Note: the PDK is modified. The flow below ran on IHP SG13G2 with a modified .lib file, in which the cells' delays, pin capacitances and power were randomly rescaled. The results are therefore not those of the original IHP SG13G2. The other PDK files (.lef, .gds, wire RC) are unchanged.

===== config.mk =====
export PLATFORM = ihp-sg13g2
export DESIGN_NAME = std_mem_d1_copy
export DESIGN_NICKNAME = d
export VERILOG_FILES = /design/src/rtl/std_mem_d1_copy.sv
export SDC_FILE = /design/constraint.sdc
export NUM_CORES = 1
export LEC_CHECK = 0
export BUFFER_PORTS_ARGS = -buffer_cell sg13g2_buf_2
export CAP_MARGIN = 10
export CORE_MARGIN = 24
export CORE_UTILIZATION = 37
export DETAILED_ROUTE_END_ITERATION = 10
export LIB_FILES = /design/modified/sg13g2_stdcell_typ_1p20V_25C.lib
export PLACE_DENSITY = 0.81
export REMOVE_ABC_BUFFERS = 1
export SYNTH_ARGS = -nofsm -noshare
export SYNTH_HDL_FRONTEND = slang
export SYNTH_SLANG_ARGS = --single-unit

===== constraint.sdc =====
create_clock -name clk -period 1 [get_ports clk]
set_input_delay 0.2 -clock clk [delete_from_list [all_inputs] [get_ports clk]]
set_output_delay 0.2 -clock clk [all_outputs]
set_load 0.1 [all_outputs]

===== src/rtl/std_mem_d1_copy.sv =====
// Copy engine between two std_mem_d1 instances: reads n words from the source
// and writes them to the same addresses in the destination, then pulses done.
module std_mem_d1_copy #(
  parameter int WIDTH    = 32,
  parameter int SIZE     = 16,
  parameter int IDX_SIZE = 4
) (
  input  logic                clk,
  input  logic                reset,
  input  logic                go,
  input  logic [IDX_SIZE:0]   len,
  output logic                done,
  output logic [IDX_SIZE-1:0] src_addr0,
  input  logic [WIDTH-1:0]    src_read_data,
  output logic [IDX_SIZE-1:0] dst_addr0,
  output logic [WIDTH-1:0]    dst_write_data,
  output logic                dst_write_en,
  input  logic                dst_done
);

  typedef enum logic [1:0] {IDLE, WRITE, WAIT, FIN} state_t;

  localparam logic [IDX_SIZE:0] SIZE_W = (IDX_SIZE+1)'(SIZE);
  localparam logic [IDX_SIZE:0] ONE    = (IDX_SIZE+1)'(1);

  state_t              state, state_nx;
  logic [IDX_SIZE:0]   idx, n, len_clamp, idx_inc;

  assign len_clamp = (len > SIZE_W) ? SIZE_W : len;
  assign idx_inc   = idx + ONE;

  always_ff @(posedge clk) begin
    if (reset) state <= IDLE;
    else       state <= state_nx;
  end

  always_ff @(posedge clk) begin
    if (reset) begin
      idx <= '0;
      n   <= '0;
    end else begin
      if (state == IDLE && go) begin
        n   <= len_clamp;
        idx <= '0;
      end else if (state == WAIT && dst_done) begin
        idx <= idx_inc;
      end
    end
  end

  always_comb begin
    state_nx = state;
    case (state)
      IDLE:    if (go) state_nx = (len_clamp == '0) ? FIN : WRITE;
      WRITE:   state_nx = WAIT;
      WAIT:    if (dst_done) state_nx = (idx_inc == n) ? FIN : WRITE;
      FIN:     state_nx = IDLE;
      default: state_nx = IDLE;
    endcase
  end

  // Strobes are masked by reset so an abort never leaks a write or a done.
  always_comb begin
    done         = 1'b0;
    dst_write_en = 1'b0;
    case (state)
      WRITE:   dst_write_en = !reset;
      FIN:     done         = !reset;
      default: ;
    endcase
  end

  assign src_addr0      = idx[IDX_SIZE-1:0];
  assign dst_addr0      = idx[IDX_SIZE-1:0];
  assign dst_write_data = src_read_data;

endmodule


===== ihp-sg13g2_excerpts/config.mk =====
# From ihp-sg13g2/config.mk (excerpt)
# The design's config.mk overrides what is set with ?=.
export DONT_USE_CELLS += \
sg13g2_lgcp_1 \
sg13g2_sighold \
sg13g2_slgcp_1 \
sg13g2_dfrbp_2
export IO_PLACER_V ?= Metal2
export IO_PLACER_H ?= Metal3
export CORE_MARGIN ?= 17.5
export PLACE_DENSITY ?= 0.65
export MIN_ROUTING_LAYER    ?= Metal2
export MAX_ROUTING_LAYER    ?= Metal5

===== ihp-sg13g2_excerpts/tech.lef =====
# From ihp-sg13g2/lef/sg13g2_tech.lef (excerpt)
LAYER Metal2
  TYPE ROUTING ;
  DIRECTION VERTICAL ;
  PITCH 0.48 ;
  WIDTH 0.20 ;
END Metal2
LAYER Metal3
  TYPE ROUTING ;
  DIRECTION HORIZONTAL ;
  PITCH 0.42 ;
  WIDTH 0.20 ;
END Metal3
LAYER Metal4
  TYPE ROUTING ;
  DIRECTION VERTICAL ;
  PITCH 0.48 ;
  WIDTH 0.20 ;
END Metal4
LAYER Metal5
  TYPE ROUTING ;
  DIRECTION HORIZONTAL ;
  PITCH 0.42 ;
  WIDTH 0.20 ;
END Metal5
# From ihp-sg13g2/lef/sg13g2_stdcell.lef (excerpt)
SITE CoreSite
  CLASS CORE ;
  SIZE 0.48 BY 3.78 ;
END CoreSite

===== ihp-sg13g2_excerpts/setRC.tcl =====
# From ihp-sg13g2/setRC.tcl (excerpt)
# kohm/um and pF/um, for estimates until the routed wires are extracted.
set_layer_rc -layer Metal2 -resistance 2.53519E-03 -capacitance 1.69121E-04
set_layer_rc -layer Metal3 -resistance 1.54329E-03 -capacitance 1.82832E-04
set_layer_rc -layer Metal4 -resistance 6.31424E-04 -capacitance 1.66454E-04
set_layer_rc -layer Metal5 -resistance 6.84051E-04 -capacitance 8.57431E-05
set_wire_rc -signal -resistance 2.07259E-03 -capacitance 1.73072E-04
set_wire_rc -clock -resistance 2.48603E-03 -capacitance 1.44812E-04

===== ihp-sg13g2_excerpts/modified/cells.lib =====
/* modified .lib (not the original values) */
/* Excerpt of the modified library that the flow read. It holds, for a selection of cell families,
   the type with the most instances after synthesis. Some cells of the worst setup path after layout
   are included. Delay tables are given for some arcs of that path, cut to the rows and columns near
   its slews and loads. Of an arc's conditions, only those that set its delay on the path are kept.
   Further tables are examples, with their first few index points only. Other cells, attributes and
   tables are omitted. */
/* /design/modified/sg13g2_stdcell_typ_1p20V_25C.lib (modified) */
library (sg13g2_stdcell_typ_1p20V_25C) {
  delay_model : table_lookup;
  capacitive_load_unit (1,pf);
  leakage_power_unit : "1pW";
  time_unit : "1ns";
  voltage_unit : "1V";
  nom_voltage : 1.2;
  power_lut_template (POWER_7x7ds1) {
    variable_1 : input_transition_time;
    variable_2 : total_output_net_capacitance;
  }
  lu_table_template (TIMING_DELAY_7x7ds1) {
    variable_1 : input_net_transition;
    variable_2 : total_output_net_capacitance;
  }
  power_lut_template (passive_POWER_7x1ds1) {
    variable_1 : input_transition_time;
  }
  cell (sg13g2_a21oi_1) {
    area : 9.072;
    cell_leakage_power : 187.742;
    pin (Y) {
      direction : "output";
      function : "!((A1*A2)+B1)";
      timing () {
        related_pin : "A1";
        timing_sense : negative_unate;
        timing_type : combinational;
        cell_rise (TIMING_DELAY_7x7ds1) {
          index_1 ("0.0186, 0.0966");
          index_2 ("0.001, 0.0234, 0.039");
          values ( \
            "0.0483175, 0.184064, 0.276798", \
            "0.0748272, 0.217497, 0.310668" \
          );
        }
      }
    }
    pin (A1) {
      direction : "input";
      capacitance : 0.00229058;
      rise_capacitance : 0.0022693;
      fall_capacitance : 0.00231186;
    }
    pin (A2) {
      direction : "input";
      capacitance : 0.00231761;
      rise_capacitance : 0.00235282;
      fall_capacitance : 0.0022824;
    }
    pin (B1) {
      direction : "input";
      capacitance : 0.0021875;
      rise_capacitance : 0.00224109;
      fall_capacitance : 0.00213392;
    }
  }
  cell (sg13g2_and3_1) {
    area : 12.7008;
    cell_leakage_power : 230.259;
    pin (X) {
      direction : "output";
      function : "(A*B*C)";
      timing () {
        related_pin : "A";
        timing_sense : positive_unate;
        timing_type : combinational;
        cell_rise (TIMING_DELAY_7x7ds1) {
          index_1 ("0.0186, 0.0966");
          index_2 ("0.001, 0.0234, 0.039");
          values ( \
            "0.0881024, 0.162198, 0.205282", \
            "0.119266, 0.193862, 0.237228" \
          );
        }
      }
    }
    pin (A) {
      direction : "input";
      capacitance : 0.00205393;
      rise_capacitance : 0.00204817;
      fall_capacitance : 0.00205969;
    }
    pin (B) {
      direction : "input";
      capacitance : 0.00203667;
      rise_capacitance : 0.00207079;
      fall_capacitance : 0.00200255;
    }
    pin (C) {
      direction : "input";
      capacitance : 0.00204321;
      rise_capacitance : 0.00208705;
      fall_capacitance : 0.00199936;
    }
  }
  cell (sg13g2_buf_1) {
    area : 7.2576;
    cell_leakage_power : 116.936;
    pin (X) {
      direction : "output";
      function : "A";
      timing () {
        related_pin : "A";
        timing_sense : positive_unate;
        timing_type : combinational;
        cell_rise (TIMING_DELAY_7x7ds1) {
          index_1 ("0.0186, 0.0966, 0.174");
          index_2 ("0.001, 0.0234, 0.039");
          values ( \
            "0.0596411, 0.138378, 0.190669", \
            "0.0995692, 0.179074, 0.23145", \
            "0.124546, 0.204935, 0.257212" \
          );
        }
      }
      internal_power () {
        related_pin : "A";
        rise_power (POWER_7x7ds1) {
          index_1 ("0.0186, 0.0966");
          index_2 ("0.001, 0.0234, 0.039");
          values ( \
            "0.00525727, 0.00563447, 0.00562478", \
            "0.00500761, 0.00531678, 0.00538744" \
          );
        }
      }
    }
    pin (A) {
      direction : "input";
      capacitance : 0.00151647;
      rise_capacitance : 0.00153613;
      fall_capacitance : 0.00149681;
    }
  }
  cell (sg13g2_dfrbpq_1) {
    area : 48.9888;
    cell_leakage_power : 505.411;
    pin (Q) {
      direction : "output";
      function : "IQ";
    }
    pin (CLK) {
      direction : "input";
      capacitance : 0.00188338;
      rise_capacitance : 0.00201916;
      fall_capacitance : 0.00172498;
      internal_power () {
        rise_power (passive_POWER_7x1ds1) {
          index_1 ("0.0186, 0.0966, 0.174");
          values ( \
            "0.00994212, 0.00959445, 0.00961821" \
          );
        }
      }
    }
    pin (D) {
      direction : "input";
      capacitance : 0.000965342;
      rise_capacitance : 0.00095848;
      fall_capacitance : 0.00097221;
    }
    pin (RESET_B) {
      direction : "input";
      capacitance : 0.00345893;
      rise_capacitance : 0.00346568;
      fall_capacitance : 0.0034533;
    }
    ff (IQ,IQN) {
      clear : "RESET_B'";
      clocked_on : "CLK";
      next_state : "D";
    }
  }
  cell (sg13g2_dfrbpq_2) {
    area : 50.8032;
    pin (Q) {
      direction : "output";
      function : "IQ";
      timing () {
        related_pin : "CLK";
        timing_sense : non_unate;
        timing_type : rising_edge;
        cell_fall (TIMING_DELAY_7x7ds1) {
          index_1 ("0.0186, 0.0966, 0.174");
          index_2 ("0.001, 0.0468, 0.078");
          values ( \
            "0.181808, 0.249794, 0.288009", \
            "0.222767, 0.290675, 0.32893", \
            "0.25036, 0.318263, 0.356523" \
          );
        }
      }
    }
    pin (CLK) {
      direction : "input";
      capacitance : 0.00188976;
      rise_capacitance : 0.00202577;
      fall_capacitance : 0.00173108;
    }
    pin (D) {
      direction : "input";
      capacitance : 0.00096783;
      rise_capacitance : 0.000961064;
      fall_capacitance : 0.000974603;
    }
    pin (RESET_B) {
      direction : "input";
      capacitance : 0.00348889;
      rise_capacitance : 0.00349593;
      fall_capacitance : 0.00348302;
    }
    ff (IQ,IQN) {
      clear : "RESET_B'";
      clocked_on : "CLK";
      next_state : "D";
    }
  }
  cell (sg13g2_inv_1) {
    area : 5.4432;
    cell_leakage_power : 85.0543;
    pin (Y) {
      direction : "output";
      function : "!(A)";
      timing () {
        related_pin : "A";
        timing_sense : negative_unate;
        timing_type : combinational;
        cell_rise (TIMING_DELAY_7x7ds1) {
          index_1 ("0.0186, 0.0966, 0.174");
          index_2 ("0.001, 0.0234, 0.039");
          values ( \
            "0.037839, 0.15621, 0.235772", \
            "0.0732935, 0.234377, 0.317109", \
            "0.0910051, 0.296295, 0.388676" \
          );
        }
      }
    }
    pin (A) {
      direction : "input";
      capacitance : 0.00194987;
      rise_capacitance : 0.00198506;
      fall_capacitance : 0.00191468;
    }
  }
  cell (sg13g2_mux2_1) {
    area : 18.144;
    cell_leakage_power : 428.63;
    pin (X) {
      direction : "output";
      function : "(!S*A0)+(S*A1)";
      timing () {
        related_pin : "S";
        timing_sense : negative_unate;
        timing_type : combinational;
        when : "(A0 * !A1)";
        cell_rise (TIMING_DELAY_7x7ds1) {
          index_1 ("0.0186, 0.0966");
          index_2 ("0.001, 0.0234");
          values ( \
            "0.2057, 0.328951", \
            "0.264976, 0.388412" \
          );
        }
      }
    }
    pin (A0) {
      direction : "input";
      capacitance : 0.00222444;
      rise_capacitance : 0.00225841;
      fall_capacitance : 0.00219046;
    }
    pin (A1) {
      direction : "input";
      capacitance : 0.00230769;
      rise_capacitance : 0.00234152;
      fall_capacitance : 0.00227386;
    }
    pin (S) {
      direction : "input";
      capacitance : 0.00404025;
      rise_capacitance : 0.00407727;
      fall_capacitance : 0.00400322;
    }
  }
  cell (sg13g2_nand2_1) {
    area : 7.2576;
    cell_leakage_power : 69.8712;
    pin (Y) {
      direction : "output";
      function : "!(A*B)";
    }
    pin (A) {
      direction : "input";
      capacitance : 0.0026262;
      rise_capacitance : 0.00266415;
      fall_capacitance : 0.00258824;
    }
    pin (B) {
      direction : "input";
      capacitance : 0.00271009;
      rise_capacitance : 0.00281739;
      fall_capacitance : 0.00260278;
    }
  }
  cell (sg13g2_nand4_1) {
    area : 10.8864;
    pin (Y) {
      direction : "output";
      function : "!(A*B*C*D)";
      timing () {
        related_pin : "D";
        timing_sense : negative_unate;
        timing_type : combinational;
        cell_fall (TIMING_DELAY_7x7ds1) {
          index_1 ("0.0186, 0.0966, 0.174");
          index_2 ("0.001, 0.0234");
          values ( \
            "0.139367, 0.438295", \
            "0.182774, 0.487175", \
            "0.21252, 0.526572" \
          );
        }
      }
    }
    pin (A) {
      direction : "input";
      capacitance : 0.00261264;
      rise_capacitance : 0.00264125;
      fall_capacitance : 0.00258402;
    }
    pin (B) {
      direction : "input";
      capacitance : 0.00273941;
      rise_capacitance : 0.00282735;
      fall_capacitance : 0.00265146;
    }
    pin (C) {
      direction : "input";
      capacitance : 0.00275645;
      rise_capacitance : 0.00285596;
      fall_capacitance : 0.00265695;
    }
    pin (D) {
      direction : "input";
      capacitance : 0.0027294;
      rise_capacitance : 0.00284036;
      fall_capacitance : 0.00261845;
    }
  }
  cell (sg13g2_nor2_1) {
    area : 7.2576;
    cell_leakage_power : 114.434;
    pin (Y) {
      direction : "output";
      function : "!(A+B)";
      timing () {
        related_pin : "A";
        timing_sense : negative_unate;
        timing_type : combinational;
        cell_rise (TIMING_DELAY_7x7ds1) {
          index_1 ("0.0186, 0.0966");
          index_2 ("0.001, 0.0234");
          values ( \
            "0.0419479, 0.172917", \
            "0.0656106, 0.20404" \
          );
        }
      }
    }
    pin (A) {
      direction : "input";
      capacitance : 0.00264539;
      rise_capacitance : 0.0026206;
      fall_capacitance : 0.00267019;
    }
    pin (B) {
      direction : "input";
      capacitance : 0.00253958;
      rise_capacitance : 0.00260371;
      fall_capacitance : 0.00247545;
    }
  }
  cell (sg13g2_o21ai_1) {
    area : 9.072;
    cell_leakage_power : 173.497;
    pin (Y) {
      direction : "output";
      function : "!((A1+A2)*B1)";
      timing () {
        related_pin : "A2";
        timing_sense : negative_unate;
        timing_type : combinational;
        cell_rise (TIMING_DELAY_7x7ds1) {
          index_1 ("0.174, 0.3294, 0.6408");
          index_2 ("0.001, 0.0234");
          values ( \
            "0.124823, 0.329814", \
            "0.159075, 0.404216", \
            "0.209627, 0.523005" \
          );
        }
      }
    }
    pin (A1) {
      direction : "input";
      capacitance : 0.00310183;
      rise_capacitance : 0.00318705;
      fall_capacitance : 0.00301661;
    }
    pin (A2) {
      direction : "input";
      capacitance : 0.00307335;
      rise_capacitance : 0.00324534;
      fall_capacitance : 0.00290137;
    }
    pin (B1) {
      direction : "input";
      capacitance : 0.00295286;
      rise_capacitance : 0.00303565;
      fall_capacitance : 0.00287007;
    }
  }
  cell (sg13g2_or3_1) {
    area : 12.7008;
    cell_leakage_power : 136.554;
    pin (X) {
      direction : "output";
      function : "(A+B+C)";
      timing () {
        related_pin : "A";
        timing_sense : positive_unate;
        timing_type : combinational;
        cell_rise (TIMING_DELAY_7x7ds1) {
          index_1 ("0.0186, 0.0966, 0.174");
          index_2 ("0.001, 0.0234");
          values ( \
            "0.116847, 0.239277", \
            "0.19085, 0.313993", \
            "0.241163, 0.366282" \
          );
        }
      }
    }
    pin (A) {
      direction : "input";
      capacitance : 0.00173813;
      rise_capacitance : 0.00174522;
      fall_capacitance : 0.00173105;
    }
    pin (B) {
      direction : "input";
      capacitance : 0.00169351;
      rise_capacitance : 0.00171813;
      fall_capacitance : 0.00166889;
    }
    pin (C) {
      direction : "input";
      capacitance : 0.00161006;
      rise_capacitance : 0.00167459;
      fall_capacitance : 0.00154554;
    }
  }
  cell (sg13g2_tiehi) {
    area : 7.2576;
    cell_leakage_power : 81.8732;
    pin (L_HI) {
      direction : "output";
      function : "1";
    }
  }
  cell (sg13g2_xnor2_1) {
    area : 14.5152;
    cell_leakage_power : 216.191;
    pin (Y) {
      direction : "output";
      function : "!(A^B)";
      internal_power () {
        related_pin : "B";
        rise_power (POWER_7x7ds1) {
          index_1 ("0.0186, 0.0966");
          index_2 ("0.001, 0.0234");
          values ( \
            "0.00851149, 0.00847611", \
            "0.00815069, 0.00831938" \
          );
        }
      }
    }
    pin (A) {
      direction : "input";
      capacitance : 0.00421634;
      rise_capacitance : 0.00424124;
      fall_capacitance : 0.00419145;
    }
    pin (B) {
      direction : "input";
      capacitance : 0.00381623;
      rise_capacitance : 0.00383221;
      fall_capacitance : 0.00380026;
    }
  }
  cell (sg13g2_xor2_1) {
    area : 14.5152;
    pin (X) {
      direction : "output";
      function : "(A^B)";
      timing () {
        related_pin : "B";
        timing_sense : positive_unate;
        timing_type : combinational;
        when : "!A";
        cell_fall (TIMING_DELAY_7x7ds1) {
          index_1 ("0.0186, 0.0966");
          index_2 ("0.001, 0.0234");
          values ( \
            "0.118208, 0.207139", \
            "0.16378, 0.25482" \
          );
        }
      }
    }
    pin (A) {
      direction : "input";
      capacitance : 0.00430895;
      rise_capacitance : 0.00436024;
      fall_capacitance : 0.00425766;
    }
    pin (B) {
      direction : "input";
      capacitance : 0.00385171;
      rise_capacitance : 0.00391258;
      fall_capacitance : 0.00379084;
    }
  }
}

# results with the modified .lib
* Use of the excerpt's cells after synthesis
Instances and area:
- buf_1 | count 41, area 297.6 um^2
- dfrbpq_1 | count 12, area 587.9 um^2
- inv_1 | count 9, area 49.0 um^2
- nor2_1 | count 8, area 58.1 um^2
- xnor2_1 | count 6, area 87.1 um^2
- nand2_1 | count 6, area 43.5 um^2
- o21ai_1 | count 5, area 45.4 um^2
- xor2_1 | count 4, area 58.1 um^2
- a21oi_1 | count 3, area 27.2 um^2
- mux2_1 | count 2, area 36.3 um^2
- and3_1 | count 1, area 12.7 um^2
- or3_1 | count 1, area 12.7 um^2
- nand4_1 | count 1, area 10.9 um^2
- tiehi | count 1, area 7.3 um^2
- other types (12) | count 23, area 235.9 um^2
- all cells | count 123, area 1569.5 um^2

* Slew, load and delay along the final worst setup path
Loads are pin plus wire capacitance. Wire resistance can move a delay away from a plain table lookup.
Launch: path kind flip-flop to flip-flop, launch clock arrival 0.1933 ns
Arcs:
- dfrbpq_2 | timing arc CLK to Q, edge in and out rise to fall, input wire delay 0.0000 ns, input slew 0.0776 ns, fanout 4, load capacitance 0.0162 pF, cell delay 0.2353 ns
- xor2_1 | timing arc B to X, edge in and out fall to fall, input wire delay 0.0002 ns, input slew 0.0411 ns, fanout 1, load capacitance 0.0053 pF, cell delay 0.1486 ns
- mux2_1 | timing arc S to X, edge in and out fall to rise, input wire delay 0.0000 ns, input slew 0.0805 ns, fanout 1, load capacitance 0.0058 pF, cell delay 0.2794 ns
- nand4_1 | timing arc D to Y, edge in and out rise to fall, input wire delay 0.0000 ns, input slew 0.0750 ns, fanout 1, load capacitance 0.0063 pF, cell delay 0.2420 ns
- o21ai_1 | timing arc A2 to Y, edge in and out fall to rise, input wire delay 0.0001 ns, input slew 0.1940 ns, fanout 1, load capacitance 0.0017 pF, cell delay 0.1356 ns
End of the path: data arrival time 1.2345 ns, data required time 1.0538 ns, path slack -0.1807 ns

# results with the modified .lib
==> flow_summary.toml <==
[logic_synthesis]
ys_seq_area_frac = 0.3746
syn_inst = 123
syn_area_per_cell_um2 = 12.76
ys_warn_count = 1
ys_ff_latch = 12
synth.distinct_cells = 26
syn-cell-area_mm2 = 0.001569

[power]
p_int_uw = 706.6
worst_ir_drop_vdd_mv = 3.396
p_leak_nw = 182.8
seqPwrFrac = 0.705
pwr-share-clk = 0.160
power_density_mw_per_mm2 = 438.7
p_sw_uw = 153.0
p_sw_frac = 0.1779
p_comb_frac = 0.136
totalPowerFinal_uw = 859.7

[clock_network]
cts.sinks = 12
cts_max_level = 1
insertion_delay_ps = 190
root_buffer = "buf_2"
path_clk_slew_ps = 80
cts_made_buffers = 3
cts_tree = "built"
clk_path_buf_depth = 2

[critical_path]
critical_path_required_ps = 1050
path_class = "reg -> reg"
cp_slowest_cell = "mux2_1"
crit_path_max_incr_delay_ps = 280
cp_num_buf_inv = 0
crit_chain = "xor2_1 -> mux2_1 -> nand4_1 -> o21ai_1"
arrival_ps = 1230
endpoint_kind = "flop"
critPathLaunchType = "flop"
critical-path-top-delay-family = "multiplexers"
cp_max_fo = 4

[layout]
multi_input_area_um2 = 669.5
finalNetCount = 181
finalCoreUtilization = 0.5000
seq_area_um2 = 596.9
layout-drive-gt1-share = 0.3478
area_growth_pct = 24.86
n_antenna_cell = 0
fill_cells = 232

[timing]
fin_crit_sh = 1.181
fin_crit_ps = 1181
hold_ws_ps = 193.3
fmax_mhz = 847.0
slew_violations = 0
finClkSkew_ps = 9.492
slew-limit-headroom = 0.9214
drv_fanout = 0
tightest_slew_ps = 197.0
worst_slack_ps = -180.7
rsz0062_at_grt = "yes"
setup_viol = 12
tns_ps = -594.5
finalHoldViolCount = 0

[routing]
metal3WireLength_um = 2042
drt_iter0_drc = 84
vias = 858
viasPerCell = 6.217
finalWirelength_um = 4452
wirelength_metal2_um = 1833
drtAntennaViolNets = 0
wl_per_cell_um = 32.26
wl_metal4_um = 196
drt_first_pass_iters = 4
drc = 0
top_layer_used = "Metal5"

[status]
violations = "negative setup slack"
status = "finished, violations left"

[placed_design]
io_buffers = 18
dpl.hpwl_um = 3322
gp_routability_congestion = 0.5421

[global_route]
grt_pass1_wl_um = 6314
grt-ovfl-total = 0
grt_antenna_before_repair = 0
grt_max_degree = 9
grt_pass1_vias = 932
grt_usage = 0.04790

[job]
max-cap-violations = 0

[floorplan]
die-area_mm2 = 0.01280
initial_utilization = 0.4005
row_count = 16
tap_cells = 0
core_region_area_mm2 = 0.003919
die_h_um = 113.1
dieWidth_um = 113.1
ioPinCount = 83

[min_path]
min_path_type = "in -> reg"
-- area by class of cell --
cell class / instances / area share
multi-input cells: 58 / 0.3417
tie cells: 12 / 0.04444
flip-flops and latches: 12 / 0.3046
inverters: 9 / 0.02685
repair buffers: 44 / 0.2685
clock buffers: 3 / 0.01389
-- worst paths after layout --
kind                            cells after the start  endpoint  startpoint  slack (ps)
worst max-delay path                                4  state[1]      idx[1]        -180
worst min-delay path                                2      n[4]       reset         190
worst max register to register                      4  state[1]      idx[1]        -180
worst min register to register                      2      n[2]        n[2]         370
-- cell families after synthesis --
group | after synthesis | share of synthesized area
buffers and inverters | 52 | 0.2358
AND/OR/NAND/NOR | 36 | 0.2046
flip-flops | 12 | 0.3746
AO/OA/AOI/OAI | 10 | 0.06474
XOR/XNOR | 10 | 0.09249
multiplexers | 2 | 0.02312
other | 1 | 0.004624
-- worst register-to-register path, stage by stage (launching register included) --
cell	delay, ps
dfrbpq_2	240
xor2_1	150
mux2_1	280
nand4_1	240
o21ai_1	140
-- state kept, by name (all words and copies together) (netlist names) --
signal  flops
n           5
state       2
idx         5
-- synth_stat cells, drive strengths merged --
master   n  area (µm²)
inv      9       48.99
nand2b   2       18.14
dfrbpq  12       587.9
xnor2    6       87.09
a221oi   2       29.03
nand2    7       54.43
tiehi    1       7.258
and2     1       9.072
a21oi    3       27.22
xor2     4       58.06
and3     1       12.70
nor3     4       36.29
nand4    1       10.89
mux2     2       36.29
nand3b   1       12.70
nor2b    4       36.29
or3      1       12.70
buf     43       321.1
nor2     9       68.95
o21ai    5       45.36
nand3    3       27.22
nor4     2       21.77
-- cell usage in the layout (no fill, tap or decap), types with 4 or more instances in the layout --
| cell type | n |
|---|---|
| inv_1 | 7 |
| o21ai_1 | 5 |
| dfrbpq_2 | 5 |
| nor2_1 | 4 |
| xor2_1 | 4 |
| xnor2_1 | 6 |
| nor2_2 | 5 |
| buf_8 | 10 |
| buf_2 | 15 |
| dfrbpq_1 | 7 |
| nand2_1 | 5 |
| buf_1 | 19 |
| tiehi | 12 |
-- power groups by stage --
stage | Combinational, mW | Sequential, mW | Clock (mW)
2_1_floorplan | 0.0486 | 0.617 | 0
3_3_place_gp | 0.0842 | 0.614 | 0
3_5_place_dp | 0.0875 | 0.616 | 0
4_1_cts | 0.102 | 0.605 | 0.140
5_1_grt | 0.130 | 0.605 | 0.162
6_report | 0.117 | 0.606 | 0.137
-- what timing repair did --
action                                  4_1_cts  5_1_grt
pin swaps                                    14       10
hold buffers                                  0        0
setup buffers                                 8        4
resized for setup                            29       16
endpoints found under the setup margin       19       21
-- routing by layer --
metal   GRT usage  vias up
Metal5    0.01460        -
Metal2    0.09173      399
Metal1          -      381
Metal4  0.0007550       26
Metal3    0.08307       52
-- metrics by stage --
step	cell area [µm²]	instances	worst slack, ps
2_1_floorplan	1328	91	-1063
3_3_place_gp	1608	125	-58.01
3_5_place_dp	1608	125	-156.7
4_1_cts	1842	136	-113.1
5_1_grt	1960	138	-250.2
6_report	1960	138	-180.7
(Power assumes the default switching activity.)
